## config.mk

```make
export PLATFORM = ihp-sg13g2
export DESIGN_NAME = puf_sched_flat
export DESIGN_NICKNAME = d
export VERILOG_FILES = /design/src/rtl/puf_sched_pkg.sv /design/src/rtl/puf_sched_if.sv /design/src/rtl/puf_sched_key_edge.sv /design/src/rtl/puf_sched.sv /design/src/flat_wrapper.sv
export SDC_FILE = /design/constraint.sdc
export NUM_CORES = 1
export LEC_CHECK = 0
export BUFFER_PORTS_ARGS = -buffer_cell sg13g2_buf_1
export CAP_MARGIN = 10
export CORE_UTILIZATION = 55
export DETAILED_ROUTE_END_ITERATION = 10
export PLACE_DENSITY = 0.9
export SYNTH_ARGS = -nofsm -noshare
export SYNTH_HDL_FRONTEND = slang
export SYNTH_SLANG_ARGS = --single-unit
```

## constraint.sdc

```tcl
create_clock -name clk -period 4 [get_ports clk]
set_input_delay 0.6 -clock clk [delete_from_list [all_inputs] [get_ports clk]]
set_output_delay 0.6 -clock clk [all_outputs]
set_load 0.05 [all_outputs]
```

## src/rtl/puf_sched_pkg.sv

```systemverilog
// puf_sched package: scheduler state encoding and default parameter values
// shared by the interface, the scheduler and its key front end.
package puf_pkg;

   // Scheduler present state, exported on the ps port
   typedef enum logic [2:0] {
      IDLE  = 3'd0,
      ISSUE = 3'd1,
      WAIT  = 3'd2,
      PAUSE = 3'd3,
      HALT  = 3'd4
   } sched_state_t;

   localparam int N_PUF_DEF   = 4;
   localparam int CW_DEF      = 8;
   localparam int TIMEOUT_DEF = 255;

endpackage

```

## src/rtl/puf_sched_if.sv

```systemverilog
// puf_sched_if: challenge/response bus between the scheduler (master) and
// the PUF array (slave). Carries the channel select, one-hot enable,
// challenge strobe/value and the response-valid pulse.
interface puf_sched_if
   import puf_pkg::*;
#(
   parameter int N_PUF = N_PUF_DEF,
   parameter int CW    = CW_DEF
) ();

   localparam int SEL_W = $clog2(N_PUF);

   logic [SEL_W-1:0] sel;
   logic [N_PUF-1:0] puf_en;
   logic             chal_vld;
   logic [CW-1:0]    chal;
   logic             rsp_vld;

   modport master (
      output sel, puf_en, chal_vld, chal,
      input  rsp_vld
   );

   modport slave (
      input  sel, puf_en, chal_vld, chal,
      output rsp_vld
   );

endinterface

```

## src/rtl/puf_sched_key_edge.sv

```systemverilog
// key_edge: two-flop synchroniser for an active-low push button followed by
// a falling-edge detector. A press produces one registered pulse three
// cycles after the key falls; holding the key does not retrigger.
module key_edge (
   input  logic clk,
   input  logic rst,
   input  logic key_n,
   output logic press
);

   // sync_r[0..1] is the synchroniser, sync_r[2] the previous synced level
   logic [2:0] sync_r;

   // Synchronise the key and register a one-cycle pulse on its falling edge
   always_ff @(posedge clk or posedge rst) begin
      if (rst) begin
         sync_r <= 3'b111;
         press  <= 1'b0;
      end else begin
         sync_r <= {sync_r[1:0], key_n};
         press  <= sync_r[2] & ~sync_r[1];
      end
   end

endmodule

```

## src/rtl/puf_sched.sv

```systemverilog
// puf_sched: round-robin challenge scheduler for N_PUF PUF channels.
// Walks every channel through every CW-bit challenge value, one channel at a
// time, with a challenge strobe / response-valid handshake. Start and step
// come from debounced-free DE0_Nano keys (edge detected), or the schedule
// advances by itself in auto mode.
// Optional feature: define PUF_SCHED_TIMEOUT_EN to add a response watchdog
// that flags err_timeout and advances as if a response had arrived.
module puf_sched
   import puf_pkg::*;
#(
   parameter int N_PUF   = N_PUF_DEF,
   parameter int CW      = CW_DEF,
   parameter int TIMEOUT = TIMEOUT_DEF
) (
   input  logic                clk,
   input  logic                fsm_rst,
   input  logic                fsm_restart,
   input  logic [1:0]          KEY,
   input  logic                auto_mode,
   output sched_state_t        ps,
   output logic [N_PUF*CW-1:0] ch_cnt,
   output logic                done,
   output logic                err_timeout,
   puf_sched_if.master         bus
);

   localparam int               SEL_W    = $clog2(N_PUF);
   localparam logic [SEL_W-1:0] SEL_LAST = SEL_W'(N_PUF - 1);
   localparam logic [CW-1:0]    CNT_MAX  = {CW{1'b1}};
   localparam logic [N_PUF-1:0] EN_ONE   = N_PUF'(1);

   sched_state_t     ps_r;
   logic [SEL_W-1:0] sel_r;
   logic [N_PUF-1:0] puf_en_r;
   logic             chal_vld_r;
   logic             done_r;
   logic [CW-1:0]    cnt_r [N_PUF];

   logic             start_p;
   logic             step_p;

   logic [CW-1:0]    cur_cnt_s;
   logic [CW-1:0]    inc_cnt_s;
   logic [SEL_W-1:0] sel_inc_s;
   logic             final_s;
   logic             accept_s;
   logic             timeout_s;

   key_edge u_key_start (
      .clk   (clk),
      .rst   (fsm_rst),
      .key_n (KEY[0]),
      .press (start_p)
   );

   key_edge u_key_step (
      .clk   (clk),
      .rst   (fsm_rst),
      .key_n (KEY[1]),
      .press (step_p)
   );

`ifdef PUF_SCHED_TIMEOUT_EN
   localparam int                WD_W    = $clog2(TIMEOUT + 1);
   localparam logic [WD_W-1:0]   WD_LAST = WD_W'(TIMEOUT - 1);

   logic [WD_W-1:0] wd_r;
   logic            err_r;

   // Watchdog fires in the TIMEOUT-th consecutive WAIT cycle without a response
   always_comb begin
      if ((ps_r == WAIT) && !bus.rsp_vld && (wd_r == WD_LAST)) begin
         timeout_s = 1'b1;
      end else begin
         timeout_s = 1'b0;
      end
   end

   // Count WAIT cycles (zero outside WAIT) and latch the sticky timeout flag
   always_ff @(posedge clk or posedge fsm_rst) begin
      if (fsm_rst) begin
         wd_r  <= '0;
         err_r <= 1'b0;
      end else begin
         if (ps_r != WAIT) begin
            wd_r <= '0;
         end else if (!bus.rsp_vld) begin
            wd_r <= wd_r + WD_W'(1);
         end else begin
            wd_r <= wd_r;
         end
         if (timeout_s) begin
            err_r <= 1'b1;
         end else begin
            err_r <= err_r;
         end
      end
   end

   assign err_timeout = err_r;
`else
   // Without the watchdog a WAIT only ends on a real response
   always_comb begin
      timeout_s = 1'b0;
   end

   assign err_timeout = 1'b0;
`endif

   // Next-counter, next-select and final-response decode for the active channel
   always_comb begin
      cur_cnt_s = cnt_r[sel_r];
      if (cur_cnt_s == CNT_MAX) begin
         inc_cnt_s = CNT_MAX;
      end else begin
         inc_cnt_s = cur_cnt_s + CW'(1);
      end
      if (sel_r == SEL_LAST) begin
         sel_inc_s = '0;
      end else begin
         sel_inc_s = sel_r + SEL_W'(1);
      end
      final_s  = (sel_r == SEL_LAST) && (cur_cnt_s == CNT_MAX);
      accept_s = (ps_r == WAIT) && (bus.rsp_vld || timeout_s);
   end

   // Scheduler FSM: state, select, counters and all registered handshake outputs
   always_ff @(posedge clk or posedge fsm_rst) begin
      if (fsm_rst) begin
         ps_r       <= IDLE;
         sel_r      <= '0;
         puf_en_r   <= '0;
         chal_vld_r <= 1'b0;
         done_r     <= 1'b0;
         for (int k = 0; k < N_PUF; k++) begin
            cnt_r[k] <= '0;
         end
      end else begin
         chal_vld_r <= 1'b0;
         done_r     <= 1'b0;
         case (ps_r)
            IDLE: begin
               if (start_p) begin
                  ps_r       <= ISSUE;
                  chal_vld_r <= 1'b1;
                  puf_en_r   <= EN_ONE << sel_r;
               end
            end
            ISSUE: begin
               ps_r <= WAIT;
            end
            WAIT: begin
               if (accept_s) begin
                  cnt_r[sel_r] <= inc_cnt_s;
                  if (final_s) begin
                     // sel stays on the last channel while halted
                     ps_r     <= HALT;
                     done_r   <= 1'b1;
                     puf_en_r <= '0;
                  end else begin
                     sel_r    <= sel_inc_s;
                     puf_en_r <= EN_ONE << sel_inc_s;
                     if (auto_mode) begin
                        ps_r       <= ISSUE;
                        chal_vld_r <= 1'b1;
                     end else begin
                        ps_r <= PAUSE;
                     end
                  end
               end
            end
            PAUSE: begin
               if (step_p || auto_mode) begin
                  ps_r       <= ISSUE;
                  chal_vld_r <= 1'b1;
               end
            end
            HALT: begin
               if (fsm_restart) begin
                  ps_r  <= IDLE;
                  sel_r <= '0;
                  for (int k = 0; k < N_PUF; k++) begin
                     cnt_r[k] <= '0;
                  end
               end
            end
            default: begin
               ps_r     <= IDLE;
               sel_r    <= '0;
               puf_en_r <= '0;
            end
         endcase
      end
   end

   // Flatten the per-channel counters onto the packed status port
   for (genvar g = 0; g < N_PUF; g++) begin : g_pack
      assign ch_cnt[g*CW +: CW] = cnt_r[g];
   end

   assign ps           = ps_r;
   assign done         = done_r;
   assign bus.sel      = sel_r;
   assign bus.puf_en   = puf_en_r;
   assign bus.chal_vld = chal_vld_r;
   assign bus.chal     = cnt_r[sel_r];

endmodule
```

## src/flat_wrapper.sv

```systemverilog
// flat-port wrapper written by rule: the top's interface ports become plain ports
module puf_sched_flat import puf_pkg::*;
#(
   parameter int N_PUF   = N_PUF_DEF,
   parameter int CW      = CW_DEF,
   parameter int TIMEOUT = TIMEOUT_DEF
)
  (clk, fsm_rst, fsm_restart, KEY, auto_mode, ps, ch_cnt, done, err_timeout, bus_sel, bus_puf_en, bus_chal_vld, bus_chal, bus_rsp_vld);
  puf_sched_if #(.N_PUF(N_PUF), .CW(CW)) bus_i ();
  input  logic clk;
  input  logic fsm_rst;
  input  logic fsm_restart;
  input  logic [1:0] KEY;
  input  logic auto_mode;
  output sched_state_t ps;
  output logic [N_PUF*CW-1:0] ch_cnt;
  output logic done;
  output logic err_timeout;
  output wire logic [$bits(bus_i.sel)-1:0] bus_sel;
  output wire logic [$bits(bus_i.puf_en)-1:0] bus_puf_en;
  output wire logic [$bits(bus_i.chal_vld)-1:0] bus_chal_vld;
  output wire logic [$bits(bus_i.chal)-1:0] bus_chal;
  input wire logic [$bits(bus_i.rsp_vld)-1:0] bus_rsp_vld;
  assign bus_sel = bus_i.sel;
  assign bus_puf_en = bus_i.puf_en;
  assign bus_chal_vld = bus_i.chal_vld;
  assign bus_chal = bus_i.chal;
  assign bus_i.rsp_vld = bus_rsp_vld;
  puf_sched #(.N_PUF(N_PUF), .CW(CW), .TIMEOUT(TIMEOUT)) u_core (.clk(clk), .fsm_rst(fsm_rst), .fsm_restart(fsm_restart), .KEY(KEY), .auto_mode(auto_mode), .ps(ps), .ch_cnt(ch_cnt), .done(done), .err_timeout(err_timeout), .bus(bus_i));
endmodule
```

---- Word-level counts from Yosys, hierarchy flattened ----
Cells that the tools add are included.
storage, ports and cells
  word-level logic and storage cells ...... 84
  bits in registers ....................... 51
  input bits .............................. 7
  output and inout bits ................... 52
cells by class
  shift operators ......................... 2
  bitwise logic cells ..................... 7
  reductions and logical operators ........ 12
  magnitude comparators ................... 2
  equality and inequality tests ........... 11
  add/subtract/negate cells ............... 2
  muxes and demuxes ....................... 35
operator list
  cell                   count
  $mux W32               2
  $pmux W32 S2           1
  $bwmux W32             1
  $mux W8                4
  $bmux W8 S2            1
  $demux W8 S2           1
  $mux W3                5
  $pmux W3 S5            1
  $mux W4                3
  $pmux W4 S3            1
  $mux W2                5
  $add A8 B1 Y8 const B  1
  $eq A8 B8 Y1 const B   1
  $mux W1                8
  $reduce_and A4 Y1      2
  $shl A1 B2 Y4 const A  2
  $eq A3 B2 Y1 const B   2
  $ne A2 B2 Y1 const B   3
  $pmux W2 S3            1
  $reduce_and A3 Y1      2
  $reduce_or A3 Y1       2
  $ne A2 B1 Y1 const B   2
  $not A1 Y1             4
  $eq A3 B1 Y1 const B   1
  12 further kinds       15

---- Longest topological paths before layout ----
Gate-level depths: netlist of run 1.
  word-level depth ........................ 9
  gate-level depth with buffers ........... 8
  depth with buffers taken out ............ 5

---- Cells and area by module ----
Synthesis of run 1 repeated with hierarchy kept, for this count alone.
second synthesis, totals
  cells, all modules ...................... 247
  area total of the unflattened synthesis .. 4,588.5 um^2
by module, submodules not included
  module     sequential area each (um^2)  instances  cells each  area each (um^2)
  puf_sched  2,106.5                      1          233         4,149.4
  key_edge   196.0                        2          7           219.5

---- Worst setup path before layout of run 1 ----
No wires, ideal clock.
  kind .................................... flip-flop to flip-flop
  start point ............................. reg u_core.sel_r[1] (netlist: u_core.bus.sel[1])
  end point ............................... reg u_core.cnt_r, in the netlist u_core.ch_cnt[22]
  buffers on the path ..................... 2
  arrival time ............................ 1.527 ns
  data required time ...................... 3.872 ns
  clock period less this slack ............ 1.655 ns
  setup time .............................. 0.128 ns
  slack ................................... 2.345 ns
  stages on the path, launching flop included .. 8
  cells stage by stage .................... dfrbpq_1 buf_8 buf_8 mux4_1 nand3_1 or4_1 o21ai_1 o21ai_1
between the ends
  cells in the longest elaborated chain, start to end .. 9
  elaborated cells between the ends (all ways) .. 15
  those cells by class .................... add/sub (1); order compare (2); eq/ne (1); mux (9); bitwise (1); reduce/logical (1)
ends and longest elaborated chain
  element                                               RTL line                            RTL
  from (decl)                                           puf_sched.sv:33                     logic [SEL_W-1:0] sel_r;
  from (signal assigned)                                puf_sched.sv:161                    sel_r <= sel_inc_s;
  $not A2 Y3 *                                          n/a
  $bmux W8 S2 *                                         n/a
  $mux W8 * (2 in series)                               n/a
  via bus_chal[1]                                       flat_wrapper.sv:22                  output wire logic [$bits(bus_i.chal)-1:0] bus_chal;
  $add A8 B1 Y8 / $eq A8 B8 Y1 (equally long branches)  puf_sched.sv:116, puf_sched.sv:113
  $mux W8 *                                             puf_sched.sv:113                    if (cur_cnt_s == CNT_MAX) begin
  $bwmux W32 *                                          puf_sched.sv:154                    cnt_r[sel_r] <= inc_cnt_s;
  $mux W32 *                                            puf_sched.sv:153                    if (accept_s) begin
  $pmux W32 S2 *                                        puf_sched.sv:141                    case (ps_r)
  to (signal, indexed assignment)                       puf_sched.sv:154
  to (decl)                                             puf_sched.sv:37                     logic [CW-1:0] cnt_r [N_PUF];
The timed path passes the listed nets; every way through them passes the cells marked *. The select of a mux whose other input is x is not followed.
A chain may end at the register's enable or synchronous reset.

---- Worst setup path after layout of run 1 ----
  start point ............................. reg u_core.sel_r[1] (netlist: u_core.bus.sel[1])
  end point ............................... out bus_chal[6]
between the ends
  cells in the longest elaborated chain, start to end .. 4
ends and longest elaborated chain
  element                                      RTL line            RTL
  $not A2 Y3 (implied by the code)             puf_sched.sv:206    assign bus.chal = cnt_r[sel_r];
  $bmux W8 S2                                  puf_sched.sv:206
  $mux W8 (implied by the code) (2 in series)  puf_sched.sv:206
  to (decl)                                    flat_wrapper.sv:22
Every way passes these cells. The select of a mux whose other input is x is not followed.

==> impl_metrics.ini, run 1 <==
[outcome]
outcome = finished clean

[yosys]
yosysTopAreaCellShare_pct = 55.64
synthDistinctLibCells = 29
postSynthCellCount = 239
ys_top_cells_by_area = dfrbpq_1 (56%), o21ai_1 (9.9%), nand3_1 (7.9%)
ys.flop_type = dfrbpq_1
synth_compound_area_share_pct = 12.76
ys_seq_area_share_pct = 55.64
synthMuxAreaShare_pct = 8.000
ys_ff_latch = 51
yosys.area_share.simple_pct = 15.80
ys_top_cells_by_count = dfrbpq_1 (51), o21ai_1 (49), nand3_1 (39), inv_1 (15), nor2_1 (11)
synth_fp_nets = 246
yosysWarnings = 1
yosysMostFrequentCell = dfrbpq_1
synth_area_sq_mm = 0.004491
synth_top_area_cell = dfrbpq_1
syn_area_per_cell_sq_um = 18.79
synth_comb_area_leader = simple AND/OR/NAND/NOR gates
synthXorXnorAreaFrac_pct = 0.6465

[placed_design]
io_buffers = 57
place_inst = 303
place_area_sq_mm = 0.004868
place_congestion = 0.5065
dp_hpwl_microns = 6952

[global_routing]
grt_pass1_vias = 1996
metal3_usage_pct = 11.86
grt.total_usage_pct = 7.760
metal4_usage_pct = 0.4871
grt_start_max_net_pins = 9
grt-ovfl-total = 0
gr-usage-metal2_pct = 19.76
gr-max-usage-layer = Metal2
grt_antenna_before_repair = 0
grt_pass1_wl_microns = 13630

[clock_tree]
htreeDepth = 3
clk_latency_ps = 230
cts_buffers = 9
cts_root_buffer = buf_4
cts_buffer_depth = 2
cts_setup_buffers = 0
cts_tree = built
clock-sinks = 51
path_clk_slew_ps = 50
cts_hold_buf = 0
postCtsResizedCells = 0

[setup_path]
cp.required_ps = 3400
reg2reg_from = u_core.bus.sel[1]
worst_path_largest_cell_delay_ps = 360
arrival_ps = 1380
critPathMaxFanout = 6
endpoint_kind = output port
worst_path_max_delay_cell = mux4_1
worstSetupPathType = flop to output port
cp-startpoint = u_core.bus.sel[1]
crit_top_cell = buf_1
startpoint_type = flop
crit_chain = buf_1 > mux4_1 > buf_1
r2r_cells = 6

[routing]
vias_per_cell = 6.464
vias = 2049
wire_per_inst_microns = 27.35
firstDrtPassIters = 4
postRouteAntennaNets = 0
drcViolationCount = 0
routed_wl_microns = 8670
drtIter0Drc = 81

[layout]
fill_cells = 376
syn_to_final_growth_pct = 11.92
design_area_sq_mm = 0.005026
fin_cells = 317
nets = 321
diodes = 0
drive_gt1_share_pct = 3.785

[floorplan]
taps = 0
fp-row-count = 23
die_y_microns = 125.4
die_x_microns = 125.4
io_pins = 59
initial_core_util_pct = 57.54
core_sq_mm = 0.007804
die_area_sq_mm = 0.01572

[timing]
fin_tns_setup_ps = 0
drv_fanout = 0
fin_skew_ps = 7.435
hold_violations = 0
setup_viol = 0
rsz0062_at_grt = false
fmax_mhz = 504.5
whs_ps = 197.3
slew_violations = 0
fin_crit_sh_pct = 49.56
tightest_slew_ps = 540.8
relSlewSlack_pct = 78.43
period_needed_ps = 1982

[power]
powerDensity_mw_per_mm2 = 332.1
p_leak_nw = 201.3
p_total_mw = 1.669
peakVddDrop_uv = 2031

[run]
maxCapViolCount = 0

[min_path]
hold_depth = 0
hp-start = u_core.u_key_start.sync_r[0]
holdCritPathClass = flop to flop
## area by class of cell
class / count / area, sq um / area share, %
clock buffers: 9 / 130.6 / 2.599
clock inverters: 5 / 27.22 / 0.5415
inverters: 15 / 81.65 / 1.625
multi-input cells: 152 / 1671 / 33.25
flip-flops and latches: 51 / 2498 / 49.71
tie cells: 1 / 7.258 / 0.1444
repair buffers: 84 / 609.6 / 12.13
## critical path, delay by kind of cell, from the launching register on
family                 cells  cell delay (ps)
buffers and inverters      2              480
flip-flops                 1              320
multiplexers               1              360
## path summary, 6_finish.rpt
path	slack, ps	endpoint
max	2020	bus_chal[6]
min	200	u_core.u_key_start.sync_r[1]
max reg2reg	2250	u_core.ch_cnt[26]
min reg2reg	200	u_core.u_key_start.sync_r[1]
max in group asynchronous	2730	u_core.ch_cnt[4]
min in group asynchronous	700	u_core.u_key_start.sync_r[0]
## through the flow
step | setup WS, ps | utilization (%)
3_3_place_gp | 2114 | 62.38
2_1_floorplan | 2300 | -
5_1_grt | 1944 | 64.40
4_1_cts | 2004 | 64.40
3_5_place_dp | 1997 | 62.38
6_report | 2018 | 64.40
## state kept, by name, indices dropped and copies added (netlist names)
| signal | count |
|---|---|
| u_core.bus.puf_en | 4 |
| u_core.done | 1 |
| u_core.bus.chal_vld | 1 |
| u_core.u_key_start.press | 1 |
| u_core.u_key_step.sync_r | 3 |
| u_core.ps | 3 |
| u_core.u_key_step.press | 1 |
| u_core.u_key_start.sync_r | 3 |
| u_core.bus.sel | 2 |
| u_core.ch_cnt | 32 |
## cell families after synthesis
| kind of cell | Yosys count |
|---|---|
| other cells | 1 |
| simple gates | 78 |
| compound gates | 61 |
| flops | 51 |
| xor+xnor | 2 |
| mux | 11 |
| buf+inv | 35 |
## report_power, final
group	internal, mW	switching, mW
Clock	0.0868	0.110
Sequential	0.813	0.0505
Combinational	0.201	0.407
## routing by layer
layer | vias to the layer above | wire length, microns
Metal5 | - | 0
Metal4 | 0 | 469
Metal3 | 83 | 3788
Metal2 | 917 | 4412
Metal1 | 1049 | -
## cells in the final DEF, fill, tap and decap left out, types with 2 or more instances in the layout
cell type | netlist | routed
nor2b_1 | 3 | 3
dfrbpq_1 | 51 | 51
and2_1 | 2 | 2
nand2_1 | 6 | 6
xor2_1 | 2 | 2
or2_1 | 2 | 2
mux4_1 | 8 | 8
a21oi_1 | 5 | 5
buf_4 | 0 | 9
nand3_1 | 39 | 39
buf_1 | 8 | 84
nor2_1 | 11 | 11
a22oi_1 | 4 | 4
mux2_1 | 3 | 3
nand4_1 | 4 | 4
a21o_1 | 2 | 2
nor4_1 | 2 | 2
o21ai_1 | 49 | 49
inv_1 | 15 | 20
nand2b_1 | 4 | 4
(Power assumes the default switching activity.)
==> run 2, diff against run 1 <==
--- a/config.mk
+++ b/config.mk
@@ -7,9 +7,9 @@
 export LEC_CHECK = 0
 export BUFFER_PORTS_ARGS = -buffer_cell sg13g2_buf_1
 export CAP_MARGIN = 10
-export CORE_UTILIZATION = 55
+export CORE_UTILIZATION = 54
 export DETAILED_ROUTE_END_ITERATION = 10
-export PLACE_DENSITY = 0.9
+export PLACE_DENSITY = 0.89
 export SYNTH_ARGS = -nofsm -noshare
 export SYNTH_HDL_FRONTEND = slang
 export SYNTH_SLANG_ARGS = --single-unit
==> constraint.sdc (replaced) <==
create_clock -name clk -period 2.1 [get_ports clk]
set_input_delay 0.315 -clock clk [delete_from_list [all_inputs] [get_ports clk]]
set_output_delay 0.315 -clock clk [all_outputs]
set_load 0.05 [all_outputs]
==> impl_metrics.ini, run 2 (same netlist as run 1, synthesis figures left out) <==
[timing]
fmax_mhz = 575.1
drv_fanout = 0
period_needed_ps = 1739
tightest_slew_ps = 375.4
hold_violations = 0
relSlewSlack_pct = 85.03
setup_viol = 0
fin_skew_ps = 3.555
whs_ps = 185.4
fin_tns_setup_ps = 0
rsz0062_at_grt = false
slew_violations = 0
fin_crit_sh_pct = 82.80

[placed_design]
dp_hpwl_microns = 7255
io_buffers = 57
place_congestion = 0.5172

[setup_path]
endpoint_kind = output port
reg2reg_from = u_core.bus.sel[0]
worst_path_max_delay_cell = dfrbpq_1
worstSetupPathType = flop to output port
crit_chain = buf_1 > buf_1 > mux4_1 > buf_1
arrival_ps = 1420
cp.required_ps = 1780
crit_top_cell = buf_1
r2r_cells = 7
critPathMaxFanout = 8
r2r-end = u_core.ch_cnt[2]
startpoint_type = flop
rrSetupSlack_ps = 380
worst_path_largest_cell_delay_ps = 330

[power]
pwr-share-clk_pct = 11.6
power.switching_mw = 1.083
swShare_pct = 34.03
p_leak_nw = 200.9
power.share.combinational_pct = 36.0
power_frac_seq_pct = 52.5
peakVddDrop_uv = 5783
p_int_mw = 2.099
powerDensity_mw_per_mm2 = 630.8

[clock_tree]
htreeDepth = 3
cts_tree = built
clk_latency_ps = 230
cts_buffers = 9
clock-sinks = 51
cts_hold_buf = 0
cts_root_buffer = buf_4
cts_buffer_depth = 2
path_clk_slew_ps = 50
postCtsResizedCells = 0
cts_setup_buffers = 0

[routing]
dr_wl_metal4_microns = 384
postRouteAntennaNets = 0
wl_metal2_microns = 4818
wire_per_inst_microns = 28.69
drtIter0Drc = 172
drcViolationCount = 0
firstDrtPassIters = 4
vias_per_cell = 6.674
vias = 2129
wl_metal3_microns = 3946
routed_wl_microns = 9151

[min_path]
hp-start = KEY[1]
holdCritPathClass = primary input to flop
hold_path_end = u_core.u_key_step.sync_r[0]
hold_depth = 2

[global_routing]
grt_pass1_vias = 2089
grt_start_max_net_pins = 9
grt_pass1_wl_microns = 14240
grt-ovfl-total = 0
grt.total_usage_pct = 8.156
grt_antenna_before_repair = 0

[layout]
drive_gt1_share_pct = 4.389
diodes = 0
fill_cells = 400
nets = 323
register_area_sq_mm = 0.002498
multi_input_area_sq_mm = 0.001671
final_common_cell = buf_1
syn_to_final_growth_pct = 12.32
final_cell_mix = buf_1 (84), dfrbpq_1 (51), o21ai_1 (49), nand3_1 (39), inv_1 (20)
largest_reg_flops = 32

[floorplan]
core_sq_mm = 0.007887
die_x_microns = 126.2
taps = 0
initial_core_util_pct = 56.94
die_y_microns = 126.2
die_area_sq_mm = 0.01592
fp-row-count = 23
io_pins = 59

[run]
maxCapViolCount = 0

[outcome]
outcome = finished clean
## run 2: through the flow
step / setup slack [ps] / std cells / util [%] / area, sq um / power (mW)
after global routing: 254.4 / 319 / 63.95 / 5044 / 3.337
after CTS: 368.0 / 319 / 63.95 / 5044 / 3.200
final: 361.3 / 319 / 63.95 / 5044 / 3.182
after floorplan: 445.1 / 239 / - / 4491 / 2.626
after detailed placement: 433.5 / 305 / 61.95 / 4886 / 2.834
after global placement: 496.0 / 305 / 61.95 / 4886 / 2.790
## run 2: worst max path at each step
stage / from / cells past startpoint / slack [ps] / endpoint
2_1_floorplan: u_core.bus.sel[1] / 7 / 450 / u_core.ch_cnt[22]
3_3_place_gp: bus_rsp_vld / 8 / 500 / u_core.ch_cnt[11]
3_5_place_dp: bus_rsp_vld / 7 / 430 / u_core.ch_cnt[12]
4_1_cts: u_core.bus.sel[0] / 4 / 370 / bus_chal[7]
5_1_grt: u_core.bus.sel[0] / 4 / 250 / bus_chal[7]
6_report: u_core.bus.sel[0] / 4 / 360 / bus_chal[7]
## run 2: layout make-up
class,instances,share of cell area (%)
tie,1,0.1439
multi-input combinational,152,33.13
timing repair buffer,86,12.45
clock buffer,9,2.590
inverter,15,1.619
sequential,51,49.53
clock inverter,5,0.5396
## run 2: power by group through the flow
stage	Combinational, mW	Clock, mW	Sequential (mW)
5_1_grt	1.23	0.419	1.69
2_1_floorplan	0.727	0	1.90
6_report	1.14	0.368	1.67
3_3_place_gp	1.11	0	1.68
4_1_cts	1.15	0.381	1.67
3_5_place_dp	1.14	0	1.69
## run 2: metal layers
metal / vias to the layer above / GRT usage [%] / share of wire, %
Metal5: - / 0 / 0.011
Metal4: 2 / 0.08979 / 4.2
Metal3: 79 / 11.69 / 43
Metal2: 993 / 22.18 / 53
Metal1: 1055 / - / -
## run 2: critical path, delay by kind of cell, from the launching register on
family                 cells  cell delay, ps
muxes                      1             210
buffers and inverters      3             650
DFF                        1             330
==> run 3, diff against run 2 <==
--- a/config.mk
+++ b/config.mk
@@ -5,11 +5,12 @@
 export SDC_FILE = /design/constraint.sdc
 export NUM_CORES = 1
 export LEC_CHECK = 0
+export ABC_AREA = 1
 export BUFFER_PORTS_ARGS = -buffer_cell sg13g2_buf_1
 export CAP_MARGIN = 10
-export CORE_UTILIZATION = 54
+export CORE_UTILIZATION = 49
 export DETAILED_ROUTE_END_ITERATION = 10
-export PLACE_DENSITY = 0.89
+export PLACE_DENSITY = 0.85
 export SYNTH_ARGS = -nofsm -noshare
 export SYNTH_HDL_FRONTEND = slang
 export SYNTH_SLANG_ARGS = --single-unit
==> constraint.sdc (replaced) <==
create_clock -name clk -period 1.54 [get_ports clk]
set_input_delay 0.231 -clock clk [delete_from_list [all_inputs] [get_ports clk]]
set_output_delay 0.231 -clock clk [all_outputs]
set_load 0.05 [all_outputs]
==> impl_metrics.ini, run 3 <==
[yosys]
synth_area_sq_mm = 0.004525
ys_top_cells_by_count = inv_1 (62), nand2_1 (59), dfrbpq_1 (51), o21ai_1 (44), nor2_1 (31)
syn_area_per_cell_sq_um = 14.64
ys_seq_area_share_pct = 55.22
ys_top_cells_by_area = dfrbpq_1 (55%), nand2_1 (9.5%), o21ai_1 (8.8%)
synth_fp_nets = 316
synth_top_area_cell = dfrbpq_1
yosysWarnings = 1
ys.flop_type = dfrbpq_1
synthDistinctLibCells = 23
ys_ff_latch = 51
yosysMostFrequentCell = inv_1
yosysTopAreaCellShare_pct = 55.22
postSynthCellCount = 309

[routing]
drcViolationCount = 0
firstDrtPassIters = 4
postRouteAntennaNets = 0
drtIter0Drc = 240
routed_wl_microns = 10410
wire_per_inst_microns = 24.49
vias_per_cell = 5.847
vias = 2485

[power]
peakVddDrop_uv = 11460
powerDensity_mw_per_mm2 = 1122
p_leak_nw = 243.2

[floorplan]
io_pins = 59
fp-row-count = 25
die_x_microns = 131.1
initial_core_util_pct = 50.13
die_y_microns = 131.1
taps = 0
die_area_sq_mm = 0.01719
core_sq_mm = 0.009027

[layout]
nets = 429
final_common_cell = buf_1
largest_reg_flops = 32
drive_gt1_share_pct = 13.88
diodes = 0
syn_to_final_growth_pct = 23.94
design_area_sq_mm = 0.005608
fin_cells = 425
final_cell_mix = buf_1 (92), inv_1 (59), nand2_1 (50), dfrbpq_1 (49), o21ai_1 (44)
fin_util_pct = 62.13

[global_routing]
grt_pass1_wl_microns = 15820
grt_start_max_net_pins = 9
grt_pass1_vias = 2397
grt_antenna_before_repair = 0
grt.total_usage_pct = 8.291
grt-ovfl-total = 0

[setup_path]
worstSetupPathType = flop to flop
worst_path_max_delay_cell = dfrbpq_2
endpoint_kind = flop
startpoint_type = flop
crit_family = simple AND/OR/NAND/NOR gates
crit_chain = buf_8 > nand2_2 > inv_1 > nand2_1 > o21ai_1 > nor2_2 > nor3_2 > nand2_2 > o21ai_1 > buf_2 > nand2_2 > o21ai_1
cp.required_ps = 1640
arrival_ps = 1690
critPathMaxFanout = 8
crit_buf_inv = 3
worst_path_largest_cell_delay_ps = 220

[placed_design]
place_area_sq_mm = 0.005186
io_buffers = 57
place_congestion = 0.4930
dp_hpwl_microns = 8007
place_inst = 394
dp_slack_ps = -33.12

[timing]
slew_violations = 0
relSlewSlack_pct = 76.52
drv_fanout = 0
finalWorstSetupSlack_ps = -54.62
period_needed_ps = 1595
rsz0062_at_grt = true
setup_viol = 18
fin_crit_sh_pct = 103.5
hold_violations = 0
fin_tns_setup_ps = -352.5
fmax_mhz = 627.1
fin_skew_ps = 9.387
tightest_slew_ps = 588.6

[clock_tree]
cts_hold_buf = 0
clk_latency_ps = 240
htreeDepth = 3
cts_buffers = 9
cts_buffer_depth = 2
cts_tree = built
clock-sinks = 51
path_clk_slew_ps = 50
cts_root_buffer = buf_4

[run]
maxCapViolCount = 0

[outcome]
violations = negative setup slack
outcome = finished, violations left

[min_path]
holdCritPathClass = primary input to flop
==> run 3: worst paths after layout <==
| check | end | start | cells past startpoint | slack (ps) |
|---|---|---|---|---|
| max | u_core.ch_cnt[9] | u_core.bus.sel[0] | 12 | -50 |
| min | u_core.u_key_step.sync_r[0] | KEY[1] | 2 | 100 |
| max reg2reg | u_core.ch_cnt[9] | u_core.bus.sel[0] | 12 | -50 |
| min reg2reg | u_core.u_key_step.sync_r[1] | u_core.u_key_step.sync_r[0] | 0 | 200 |
| max in group asynchronous | u_core.ch_cnt[3] | fsm_rst | 4 | 790 |
| min in group asynchronous | u_core.ps[1] | fsm_rst | 2 | 280 |
==> run 3: metrics by stage <==
step           power, mW  hold WS, ps
3_3_place_gp       5.440        185.3
6_report           6.294        97.45
4_1_cts            6.091        83.30
2_1_floorplan      4.686        183.6
3_5_place_dp       5.516        187.9
5_1_grt            6.624        68.49
==> run 3: timing repair <==
| item | in CTS | in global routing |
|---|---|---|
| endpoints found under the setup margin | 22 | 43 |
| setup buffers | 6 | 13 |
| resized for setup | 8 | 26 |
| pin swaps | 4 | 15 |
==> run 3: area by class of cell <==
type	instances	area, sq um
clock inverters	5	27.22
repair buffers	105	870.9
multi-input cells	191	1696
tie cells	1	7.258
flip-flops and latches	51	2502
clock buffers	9	130.6
fillers	466	3418
inverters	63	373.8
==> run 3: where the power goes <==
group	internal [mW]	switching [mW]	total [mW]
clock	0.225	0.287	0.513
sequential	2.43	0.243	2.68
combinational	0.883	2.22	3.10
==> run 3: kinds of logic (layout without fill, tap and decap cells) <==
logic type / after synthesis / in the layout / share of synthesized area, %
DFF: 51 / 51 / 55.22
xor gates and xnor gates: 2 / 2 / 0.6416
other: 1 / 1 / 0.1604
buffers and inverters: 66 / 182 / 8.822
and+or+nand+nor: 122 / 122 / 21.37
AOI/OAI and AO/OA: 67 / 67 / 13.79
==> run 3: metal layers <==
layer	GRT usage [%]	up-vias	routed length, microns
Metal1	-	1249	-
Metal2	22.38	1103	5402
Metal3	12.16	127	4293
Metal4	0	6	636
Metal5	0	-	76
